===== config.mk =====
export PLATFORM = asap7
export DESIGN_NAME = caravel_ips_wb_ctrl
export DESIGN_NICKNAME = d
export VERILOG_FILES = /design/src/rtl/caravel_ips_wb_ctrl.sv
export SDC_FILE = /design/constraint.sdc
export NUM_CORES = 1
export LEC_CHECK = 0
export ABC_AREA = 1
export BUFFER_PORTS_ARGS = -buffer_cell BUFx2_ASAP7_75t_R
export CAP_MARGIN = 20
export CORE_MARGIN = 1.2
export CORE_UTILIZATION = 56
export CORNER = BC
export DETAILED_ROUTE_END_ITERATION = 10
export PLACE_DENSITY = 0.86
export SKIP_CTS_REPAIR_TIMING = 1
export SLEW_MARGIN = 20
export SYNTH_ARGS = -nofsm -noshare
export SYNTH_HDL_FRONTEND = slang
export SYNTH_SLANG_ARGS = --single-unit

===== constraint.sdc =====
# times in ps, capacitances in fF
create_clock -name wb_clk_i -period 580 [get_ports wb_clk_i]
set_clock_uncertainty 15 [all_clocks]
set_input_delay 116 -clock wb_clk_i [delete_from_list [all_inputs] [get_ports wb_clk_i]]
set_output_delay 116 -clock wb_clk_i [all_outputs]
set_load 5 [all_outputs]

===== src/rtl/caravel_ips_wb_ctrl.sv =====
`timescale 1ns/1ps
// Management Wishbone to per-IP channel controller: decode, run one access, return ack/data.
// Hit ack at 2+L cycles, miss ack at 1 cycle; the IP wait is bounded by TIMEOUT and answered with ERR_DATA.
module caravel_ips_wb_ctrl #(
    parameter int          NSLV     = 4,
    parameter int          WIN_AW   = 16,
    parameter logic [31:0] BASE     = 32'h3000_0000,
    parameter int          TIMEOUT  = 255,
    parameter logic [31:0] ERR_DATA = 32'hDEAD_BEEF
) (
    input  logic                 wb_clk_i,
    input  logic                 wb_rst_ni,
    input  logic                 wbs_cyc_i,
    input  logic                 wbs_stb_i,
    input  logic                 wbs_we_i,
    input  logic [3:0]           wbs_sel_i,
    input  logic [31:0]          wbs_adr_i,
    input  logic [31:0]          wbs_dat_i,
    output logic                 wbs_ack_o,
    output logic [31:0]          wbs_dat_o,
    output logic [NSLV-1:0]      ip_cyc_o,
    output logic [NSLV-1:0]      ip_stb_o,
    output logic                 ip_we_o,
    output logic [3:0]           ip_sel_o,
    output logic [WIN_AW-1:0]    ip_adr_o,
    output logic [31:0]          ip_dat_o,
    input  logic [32*NSLV-1:0]   ip_dat_i,
    input  logic [NSLV-1:0]      ip_ack_i,
    output logic                 timeout_o
);

    localparam int SW = $clog2(NSLV);
    localparam int HB = WIN_AW + SW;
    localparam logic [7:0] CNT_LAST = 8'(TIMEOUT - 1);

    typedef enum logic [1:0] {
        IDLE = 2'd0,
        BUSY = 2'd1,
        RESP = 2'd2
    } state_t;

    state_t            state_q;
    logic [SW-1:0]     idx_q;
    logic [7:0]        cnt_q;
    logic              ack_q;
    logic              to_q;
    logic [31:0]       rdat_q;
    logic [NSLV-1:0]   cyc_q;
    logic [NSLV-1:0]   stb_q;
    logic              we_q;
    logic [3:0]        sel_q;
    logic [WIN_AW-1:0] adr_q;
    logic [31:0]       wdat_q;

    logic              req;
    logic              hit;
    logic [SW-1:0]     req_idx;
    logic              sel_ack;
    logic [31:0]       sel_dat;

    assign req     = wbs_cyc_i & wbs_stb_i;
    assign hit     = (wbs_adr_i[31:HB] == BASE[31:HB]);
    assign req_idx = wbs_adr_i[HB-1:WIN_AW];
    assign sel_ack = ip_ack_i[idx_q];

    // Only the latched target's data is ever forwarded to the SoC.
    always_comb begin
        sel_dat = '0;
        for (int k = 0; k < NSLV; k++) begin
            if (idx_q == SW'(k)) begin
                sel_dat = ip_dat_i[32*k +: 32];
            end
        end
    end

    always_ff @(posedge wb_clk_i) begin
        if (!wb_rst_ni) begin
            state_q <= IDLE;
            idx_q   <= '0;
            cnt_q   <= '0;
            ack_q   <= 1'b0;
            to_q    <= 1'b0;
            rdat_q  <= '0;
            cyc_q   <= '0;
            stb_q   <= '0;
            we_q    <= 1'b0;
            sel_q   <= '0;
            adr_q   <= '0;
            wdat_q  <= '0;
        end else begin
            case (state_q)
                IDLE: begin
                    ack_q <= 1'b0;
                    to_q  <= 1'b0;
                    if (req) begin
                        if (hit) begin
                            idx_q   <= req_idx;
                            we_q    <= wbs_we_i;
                            sel_q   <= wbs_sel_i;
                            adr_q   <= wbs_adr_i[WIN_AW-1:0];
                            wdat_q  <= wbs_dat_i;
                            cyc_q   <= NSLV'(1) << req_idx;
                            stb_q   <= NSLV'(1) << req_idx;
                            cnt_q   <= '0;
                            state_q <= BUSY;
                        end else begin
                            rdat_q  <= ERR_DATA;
                            to_q    <= 1'b1;
                            ack_q   <= 1'b1;
                            state_q <= RESP;
                        end
                    end
                end
                BUSY: begin
                    // SoC abort takes priority: the access is dropped silently.
                    if (!wbs_cyc_i) begin
                        cyc_q   <= '0;
                        stb_q   <= '0;
                        state_q <= IDLE;
                    end else if (sel_ack) begin
                        cyc_q   <= '0;
                        stb_q   <= '0;
                        rdat_q  <= sel_dat;
                        ack_q   <= 1'b1;
                        state_q <= RESP;
                    end else if (cnt_q == CNT_LAST) begin
                        cyc_q   <= '0;
                        stb_q   <= '0;
                        rdat_q  <= ERR_DATA;
                        to_q    <= 1'b1;
                        ack_q   <= 1'b1;
                        state_q <= RESP;
                    end else begin
                        cnt_q <= cnt_q + 8'd1;
                    end
                end
                RESP: begin
                    ack_q   <= 1'b0;
                    to_q    <= 1'b0;
                    state_q <= IDLE;
                end
                default: begin
                    state_q <= IDLE;
                end
            endcase
        end
    end

    assign wbs_ack_o = ack_q;
    assign wbs_dat_o = rdat_q;
    assign timeout_o = to_q;
    assign ip_cyc_o  = cyc_q;
    assign ip_stb_o  = stb_q;
    assign ip_we_o   = we_q;
    assign ip_sel_o  = sel_q;
    assign ip_adr_o  = adr_q;
    assign ip_dat_o  = wdat_q;

endmodule

==> summary.txt, run 1 <==
Critical path
  • Worst-case reg-to-reg path depth: 7
  • Worst-path cell with the longest stage delay: NOR3x2
  • Kind of critical path: reg -> reg
  • Crit path max fanout: 57
  • Worst Setup End Kind: flip-flop
  • Worst path max stage delay: 95 ps
  • Critical path required time: 603 ps
  • CP Data Arrival Time: 415 ps
  • Startpoint Class: flip-flop
  • Worst-path cell chain: AND2x2 > INVx2 > NOR3x2 > NOR2x2 > BUFx6f > NAND2x1 > AOI21x1

Flow run
  • Max_cap viols: 0

Routing
  • DR iter-0 viols: 157
  • Vias per cell: 6.74
  • # DRC: 0
  • M2 wire length: 841 µm
  • Antenna Violating Nets Remaining: 0
  • M4 WL: 440 µm
  • Wire length on M3: 1.10 mm
  • Per-cell routed wire length: 2.06 µm
  • Pre-Repair DR Iteration Count: 4
  • Routed via count: 8092
  • Detailed Route WL: 2.48 mm

Floorplanning
  • Total core area: 178 µm²
  • Die Width: 15.9 µm
  • Initial core utilization: 57.7%
  • IO Pins: 300
  • Die extent in y: 15.9 µm
  • Total die area: 254 µm²
  • FP Rows: 49

Cells and area
  • Filler instances: 939
  • N_diodes: 0
  • Synth-to-layout area growth: 22.2%
  • Finished Layout Cells: 1201
  • Layout cell share with drive strength beyond 1: 43.0%
  • Fin nets: 1303

Power
  • Logic pwr share: 19.6%
  • Pwr Density: 4290 nW/µm²
  • Max VDD drop: 1.74 mV
  • Pint: 0.378 mW
  • Static leakage: 79.6 nW
  • Sw frac: 29.6%
  • Flop pwr share: 50.7%
  • Switching power: 0.159 mW
  • Clk pwr share: 29.7%

Synth
  • Post-Syn Instances: 842
  • Fraction of registers with async set/reset: 0%
  • Post-synthesis sequential element count: 103
  • Yosys cell types: 27
  • Most frequent cell after synthesis: INVx1
  • Synth top area share: 29.3%
  • Average size of a mapped cell: 0.122 µm²
  • Ranking of synthesized cells by area: DFFHQNx1 29%, AOI21x1 13%, NAND2x2 7.0%
  • Mapped Area: 103 µm²
  • Most frequent cells after synthesis: 119 x INVx1, 118 x AOI21x1, 103 x DFFHQNx1
  • Most used flip-flop cell after synthesis: DFFHQNx1
  • Register area share after synthesis: 29.3%
  • Area leader, netlist: DFFHQNx1
  • Syn. warnings: 1
  • Syn Nets: 1047

Place
  • PortBufs: 299
  • Cells after DPL: 1183
  • Hpwl dp: 1.96 mm
  • Worst slack at placement: 203 ps
  • Placer congestion estimate: 0.572

Hold path
  • Hold depth: 3
  • Worst hold path type: reg -> reg

Timing
  • Final WS setup: 188 ps
  • F_max: 2550 MHz
  • RSZ-0062 raised after global routing: no
  • Slew Limit Fails: 0
  • Tmin final: 392 ps
  • Tcrit/Tclk final: 67.6%
  • Setup TNS: 0 ps
  • Worst Tran Pin Value: 174 ps
  • Final hold vios: 0
  • Setup Viol. Count Final: 0
  • Rel. slew slack: 45.7%

Clock network
  • H-Tree Depth: 3
  • Clock latency on the worst-skew pair: 51 ps
  • CTS Buffer Depth: 2
  • Root buf cell: BUFx4
  • Clock slew at reported path FFs: 25 ps
  • Cts bufs inserted: 9
  • CTS tree: done
  • Sink Count: 103

Global route
  • Grt total ovfl: 0
  • Maximum number of pins on one net before global-route repair: 59
  • Total GRT Usage: 11.8%
  • First-pass GRT wire length: 3.81 mm
  • Vias in the first global route: 7650

Outcome
  • Run status: finished clean
through the flow:
step                      area (µm²)  util, %  total power [mW]  hold WS, ps
final                            125     70.5             0.538         28.6
after global placement           122     68.5             0.386         28.1
after floorplan                  103        -             0.348         29.6
after global routing             125     70.5             0.551         31.6
after CTS                        125     70.1             0.539         29.2
after detailed placement         123     68.9             0.389         28.6
layout by cell type (no fill, tap or decap):
cell and instances:
OA21x2 13, BUFx6f 2, NOR2x1 52, BUFx16f 4, BUFx3 5, INVx4 2, INVx1 118, AND3x1 17
NAND2x1 36, AO21x1 12, NAND2x2 49, AND2x4 2, AO22x1 36, NAND3x1 13, CKINVDCx5p33 1, AND2x2 67
INVx5 1, OAI21x1 59, INVx3 2, BUFx12 1, OR4x1 55, BUFx4f 1, INVx2 5, AOI22x1 9
OR3x1 1, NOR2x2 7, BUFx2 300, NOR3x2 1, DFFHQNx1 103, BUFx4 9, AOI21x1 118, CKINVDCx6p67 1
OR3x2 1
critical path: cells and delay by family, from the launching register on:
kind | cells | cell delay [ps]
buf+inv | 2 | 88
compound gates | 1 | 11
simple gates | 4 | 161
flops | 1 | 63
kinds of logic after synthesis:
family | Yosys count | synth area share, %
AO/OA/AOI/OAI | 247 | 28.3
buffers and inverters | 191 | 11.5
flip-flops | 103 | 29.3
AND/OR/NAND/NOR | 301 | 30.9
power groups by stage:
stage / Clock (mW) / Sequential, mW / Combinational [mW]
global route: 0.168 / 0.273 / 0.110
global placement: 0 / 0.284 / 0.103
finish: 0.160 / 0.273 / 0.105
floorplan: 0 / 0.284 / 0.0646
detailed placement: 0 / 0.284 / 0.105
CTS: 0.161 / 0.273 / 0.105
metal layers:
| layer | part of all wire [%] | track usage [%] |
|---|---|---|
| M2 | 34 | 25.4 |
| M3 | 44 | 21.5 |
| M4 | 18 | 7.64 |
| M5 | 4.0 | 3.27 |
| M6 | 0 | 0 |
| M7 | 0 | 0 |
final cells by class:
type | count | area, µm² | share of cell area [%]
multi-input cells | 548 | 60.7 | 48.5
flip-flops and latches | 103 | 30.0 | 24.0
repair buffers | 310 | 23.8 | 19.0
inverters | 126 | 5.70 | 4.55
well taps | 98 | 2.86 | 2.28
clock buffers | 12 | 1.34 | 1.07
clock inverters | 4 | 0.846 | 0.675
final timing paths:
check	start	endpoint	slack, ps
worst max register to register	state_q[0]	wbs_dat_o[31]	188
worst min-delay path	wbs_dat_o[5]	wbs_dat_o[5]	29
worst min register to register	wbs_dat_o[5]	wbs_dat_o[5]	29
worst max-delay path	state_q[0]	wbs_dat_o[31]	188
state kept, by name, summed over array words and instances, names as in the netlist:
signal     count
cnt_q          8
ip_adr_o      16
wbs_ack_o      1
ip_sel_o       4
ip_stb_o       4
state_q        2
ip_dat_o      32
wbs_dat_o     32
timeout_o      1
ip_we_o        1
idx_q          2
Note: power is estimated with default switching activity, not from simulation.
==> inputs of run 2 (changes only) <==
CORE_UTILIZATION = 52   (was 56)
PLACE_DENSITY = 0.8   (was 0.86)
clock period = 388 ps   (was 580 ps; I/O delays follow)
==> run 2 against run 1 <==
Net effect:
- setup slack got worse by 120 ps
- sequential share of layout area decreased by 0.13 points
- largest cell class unchanged
- register-to-register slack got worse by 120 ps
- maximum frequency increased by 24%
- utilization decreased by 5.0 points
- via count decreased by 0.32%
- flip-flop and latch count unchanged
- sequential power increased by 49%
==> summary.txt, run 2 (same netlist as run 1, synthesis figures left out) <==
Outcome
  • Run status: finished clean

Critical path
  • Worst-path cell chain: INVx1 > BUFx3 > OAI21x1 > NAND2x2 > OAI21x1 > NOR2x2 > BUFx6f > NAND2x1 > AOI21x1
  • Kind of critical path: reg -> reg
  • CP Data Arrival Time: 341 ps
  • Crit path max fanout: 19
  • Crit-path most repeated cell: OAI21x1
  • Critical path required time: 412 ps
  • Worst Setup End Kind: flip-flop
  • Startpoint Class: flip-flop
  • Worst path max stage delay: 67 ps
  • Worst-path cell with the longest stage delay: DFFHQNx1

Timing
  • Hold WS: 25.4 ps
  • Worst Tran Pin Value: 150 ps
  • Tcrit/Tclk final: 81.8%
  • Final hold vios: 0
  • RSZ-0062 raised after global routing: no
  • Rel. slew slack: 53.3%
  • Tmin final: 317 ps
  • Slew Limit Fails: 0
  • Setup TNS: 0 ps
  • Setup Viol. Count Final: 0
  • F_max: 3150 MHz

Routing
  • Pre-Repair DR Iteration Count: 4
  • Per-cell routed wire length: 2.02 µm
  • Antenna Violating Nets Remaining: 0
  • Vias per cell: 6.66
  • Routed via count: 8066
  • Detailed Route WL: 2.45 mm
  • DR iter-0 viols: 161
  • # DRC: 0

Power
  • Static leakage: 79.6 nW
  • Max VDD drop: 2.63 mV
  • Pwr Density: 6890 nW/µm²

Cells and area
  • Most common cell after layout, fill and taps aside: BUFx2
  • Finished Layout Cells: 1212
  • Fin area: 126 µm²
  • Synth-to-layout area growth: 22.8%
  • Final core occ: 65.4%
  • Commonest non-fill, non-tap cells in the layout: 299 x BUFx2, 118 x INVx1, 118 x AOI21x1
  • Filler instances: 1079
  • Fin nets: 1310
  • Layout cell share with drive strength beyond 1: 43.3%
  • N_diodes: 0

Clock network
  • Sink Count: 103
  • Clock slew at reported path FFs: 24 ps
  • CTS Buffer Depth: 2
  • Cts bufs inserted: 9
  • Clock latency on the worst-skew pair: 51 ps
  • CTS tree: done
  • H-Tree Depth: 3
  • Root buf cell: BUFx4

Place
  • Placed Area: 123 µm²
  • Hpwl dp: 1.98 mm
  • Cells after DPL: 1196
  • Placer congestion estimate: 0.549
  • PortBufs: 299

Floorplanning
  • Total die area: 270 µm²
  • FP Rows: 51
  • Initial core utilization: 53.3%
  • Total core area: 193 µm²
  • Die extent in y: 16.4 µm
  • Die Width: 16.4 µm
  • IO Pins: 300

Global route
  • Total GRT Usage: 11.0%
  • First-pass GRT wire length: 3.85 mm
  • Grt total ovfl: 0
  • Maximum number of pins on one net before global-route repair: 59
  • Vias in the first global route: 7776

Flow run
  • Max_cap viols: 0

Hold path
  • Worst hold path type: in -> reg
-- run 2: changes by cell type in the layout (fill, tap and decap cells not counted) --
cell          change
BUFx3             +8
BUFx16f           -4
BUFx6f            +3
BUFx24            +2
BUFx2             -1
BUFx4f            -1
CKINVDCx5p33      -1
CKINVDCx6p67      +1
-- run 2: final cells by class --
type	instances	area [µm²]	share of cell area [%]
flip-flops and latches	103	30.0	23.8
repair buffers	317	23.7	18.8
clock inverters	4	0.875	0.694
well taps	102	2.97	2.36
inverters	126	5.70	4.52
multi-input cells	548	60.7	48.2
clock buffers	12	2.03	1.61
-- run 2: power by group --
group / internal (mW) / switching, mW
Sequential: 0.406 / 0.00229
Clock: 0.152 / 0.153
Combinational: 0.0663 / 0.0891
Total: 0.624 / 0.244
-- run 2: stage by stage --
stage | power [mW] | setup WS, ps
floorplan | 0.520 | 146
global placement | 0.579 | 85.9
detailed placement | 0.580 | 83.4
CTS | 0.871 | 80.2
global route | 0.891 | 64.3
finish | 0.868 | 70.7
-- run 2: final timing paths --
check | from | to | slack (ps) | cells past startpoint
min reg2reg | wbs_dat_o[1] | wbs_dat_o[1] | 29 | 3
min | wb_rst_ni | state_q[1] | 25 | 2
max reg2reg | idx_q[1] | wbs_dat_o[1] | 71 | 9
max | idx_q[1] | wbs_dat_o[1] | 71 | 9
-- run 2: critical path, delay by kind of cell (launching register included) --
kind            cells  cell delay (ps)
buf+inv             3              106
compound gates      3               38
simple gates        3               54
flops               1               67
-- run 2: layer usage --
layer / part of all wire [%] / global-route usage [%] / wire (µm) / up-vias
M1: - / - / - / 3299
M2: 35 / 23.7 / 847 / 4093
M3: 42 / 19.7 / 1040 / 571
M4: 19 / 7.68 / 464 / 103
M5: 4.2 / 3.29 / 103 / 0
M6: 0 / 0 / 0 / 0
M7: 0 / 0 / 0 / -
==> inputs of run 3 (changes only) <==
ABC_AREA = 0   (was 1)
CORE_UTILIZATION = 45   (was 52)
PLACE_DENSITY = 0.76   (was 0.8)
clock period = 270 ps   (was 388 ps; I/O delays follow)
==> run 3 against run 2 <==
Net effect:
- sequential power grew 44%
- global-route usage shrank 1.1 points
- utilization shrank 6.0 points
==> summary.txt, run 3 <==
Synth
  • Post-synthesis sequential element count: 103
  • Post-Syn Instances: 750
  • Fraction of registers with async set/reset: 0%
  • Xor/xnor share of the synthesized area: 0%
  • Complex-gate fraction of the synthesized area: 28.2%
  • Yosys cell types: 27
  • Area leader, netlist: DFFHQNx1
  • Mapped Area: 85.4 µm²
  • Syn. warnings: 1
  • Adder-cell share of the synthesized area: 0%
  • Average size of a mapped cell: 0.114 µm²
  • Most frequent cells after synthesis: 156 x INVx1, 134 x NAND2x1, 129 x OA211x2
  • Register area share after synthesis: 35.2%
  • Synth top area share: 35.2%
  • Largest family of logic cells by synthesized area: compound AO/OA/AOI/OAI gates
  • Most used flip-flop cell after synthesis: DFFHQNx1
  • Syn Nets: 955
  • Most frequent cell after synthesis: INVx1
  • Simple-gate portion of the synthesized area: 22.7%
  • Ranking of synthesized cells by area: DFFHQNx1 35%, OA211x2 18%, NAND2x1 14%

Floorplanning
  • IO Pins: 300
  • Total die area: 262 µm²
  • Die extent in y: 16.2 µm
  • FP Rows: 50
  • Die Width: 16.2 µm
  • Total core area: 185 µm²
  • Initial core utilization: 46.1%

Cells and area
  • Fin area: 110 µm²
  • N_diodes: 0
  • Layout cell share with drive strength beyond 1: 52.5%
  • Fin nets: 1228
  • Synth-to-layout area growth: 28.8%
  • Most common cell after layout, fill and taps aside: BUFx2
  • Commonest non-fill, non-tap cells in the layout: 299 x BUFx2, 156 x INVx1, 134 x NAND2x1
  • Filler instances: 1045

Global route
  • Grt total ovfl: 0
  • Maximum number of pins on one net before global-route repair: 64
  • Total GRT Usage: 9.90%
  • First-pass GRT wire length: 3.38 mm
  • Vias in the first global route: 6738

Routing
  • Antenna Violating Nets Remaining: 0
  • M4 WL: 405 µm
  • Vias per cell: 6.41
  • # DRC: 0
  • DR iter-0 viols: 150
  • Routed via count: 7228
  • Pre-Repair DR Iteration Count: 4
  • Wire length on M3: 844 µm
  • Per-cell routed wire length: 1.94 µm
  • Detailed Route WL: 2.19 mm
  • M2 wire length: 804 µm

Critical path
  • CP Depth: 7
  • Startpoint Class: flip-flop
  • Worst-case reg-to-reg path depth: 7
  • Worst-path cell chain: OR4x1 > OR5x1 > OAI21x1 > AO32x2 > BUFx3 > AND3x1 > OA21x2
  • Kind of critical path: reg -> reg
  • FF-to-FF End: wbs_dat_o[8]
  • Critical path required time: 298 ps
  • Crit path max fanout: 16
  • Worst Setup End Kind: flip-flop
  • Buf/Inv on CP: 1
  • CP Data Arrival Time: 284 ps
  • Worst path max stage delay: 47 ps
  • CP Launch Point: cnt_q[5]
  • Minimum setup slack among reg-to-reg paths: 14 ps
  • Worst-path cell with the longest stage delay: DFFHQNx1
  • Critical Path End: wbs_dat_o[8]
  • Crit-path leading delay family: simple AND/OR/NAND/NOR gates
  • Reg2reg start: cnt_q[5]

Timing
  • Setup Viol. Count Final: 0
  • RSZ-0062 raised after global routing: no
  • Tmin final: 256 ps
  • Worst Tran Pin Value: 102 ps
  • Final hold vios: 0
  • F_max: 3910 MHz
  • Rel. slew slack: 68.1%
  • Hold WS: 5.85 ps
  • Slew Limit Fails: 0
  • Tcrit/Tclk final: 94.7%

Clock network
  • CTS tree: done
  • Clock slew at reported path FFs: 25 ps
  • CTS Buffer Depth: 2
  • Cts bufs inserted: 9
  • Clock latency on the worst-skew pair: 50 ps
  • Root buf cell: BUFx4
  • H-Tree Depth: 3
  • Sink Count: 103

Power
  • Static leakage: 72.3 nW
  • Max VDD drop: 3.38 mV
  • Pwr Density: 10400 nW/µm²

Place
  • Hpwl dp: 1.75 mm
  • Placer congestion estimate: 0.565
  • PortBufs: 299
  • Placed Area: 108 µm²

Flow run
  • Max_cap viols: 0

Outcome
  • Run status: finished clean

Hold path
  • Hold depth: 2
  • Worst hold path type: in -> reg
run 3: changes by cell type in the layout (fill, tap and decap cells not counted), moves of 13 or more:
| cell | before | now |
|---|---|---|
| NAND2x2 | 49 | 0 |
| OA21x2 | 13 | 38 |
| INVx1 | 118 | 156 |
| AO21x1 | 12 | 30 |
| NAND3x1 | 13 | 0 |
| NOR2x1 | 52 | 11 |
| OA211x2 | 0 | 129 |
| OR4x1 | 55 | 7 |
| NAND2x1 | 36 | 134 |
| OAI21x1 | 59 | 5 |
| AND2x2 | 67 | 30 |
| AO22x1 | 36 | 0 |
| AOI21x1 | 118 | 6 |
run 3: cells by family (layout without fill, tap and decap cells):
family	count (synthesis)	after routing
flip-flops	103	103
AO/OA/AOI/OAI	215	215
AND/OR/NAND/NOR	216	216
buffers and inverters	216	494
run 3: how the worst min path moves through the flow:
| stage | slack, ps | to | start |
|---|---|---|---|
| final | 6 | ip_dat_o[2] | wbs_dat_i[2] |
| after global placement | 24 | cnt_q[2] | cnt_q[2] |
| after CTS | 4 | ip_dat_o[3] | wbs_dat_i[3] |
| after floorplan | 22 | cnt_q[2] | cnt_q[2] |
| after global routing | 2 | ip_dat_o[6] | wbs_dat_i[6] |
| after detailed placement | 24 | cnt_q[2] | cnt_q[2] |
run 3: routing by layer:
metal	track usage (%)	share of wire, %	vias to the layer above
M2	22.1	37	3531
M5	4.21	5.9	2
M7	0	0	-
M3	16.0	39	570
M1	-	-	3005
M4	7.13	19	118
M6	0	0	2
run 3: power by group:
| part | switching [mW] | internal (mW) |
|---|---|---|
| logic | 0.0805 | 0.0981 |
| clock network | 0.225 | 0.152 |
| registers | 0.00342 | 0.582 |
run 3: metrics by stage:
| step | power (mW) | setup slack [ps] | cells | utilization (%) | TNS, ps |
|---|---|---|---|---|---|
| 2_1_floorplan | 0.705 | 21.5 | 750 | - | 0 |
| 3_3_place_gp | 0.786 | -0.354 | 1112 | 58.1 | -0.354 |
| 3_5_place_dp | 0.787 | -0.817 | 1112 | 58.1 | -0.817 |
| 4_1_cts | 1.15 | 14.2 | 1128 | 59.4 | 0 |
| 5_1_grt | 1.17 | 6.88 | 1128 | 59.4 | 0 |
| 6_report | 1.14 | 14.2 | 1128 | 59.4 | 0 |
run 3: cell type report:
class	count	area (µm²)	area share, %
clock inverters	6	1.08	0.980
repair buffers	322	24.3	22.1
flip-flops and latches	103	30.0	27.3
multi-input cells	431	43.5	39.5
clock buffers	10	1.36	1.23
well taps	100	2.92	2.65
inverters	156	6.82	6.20
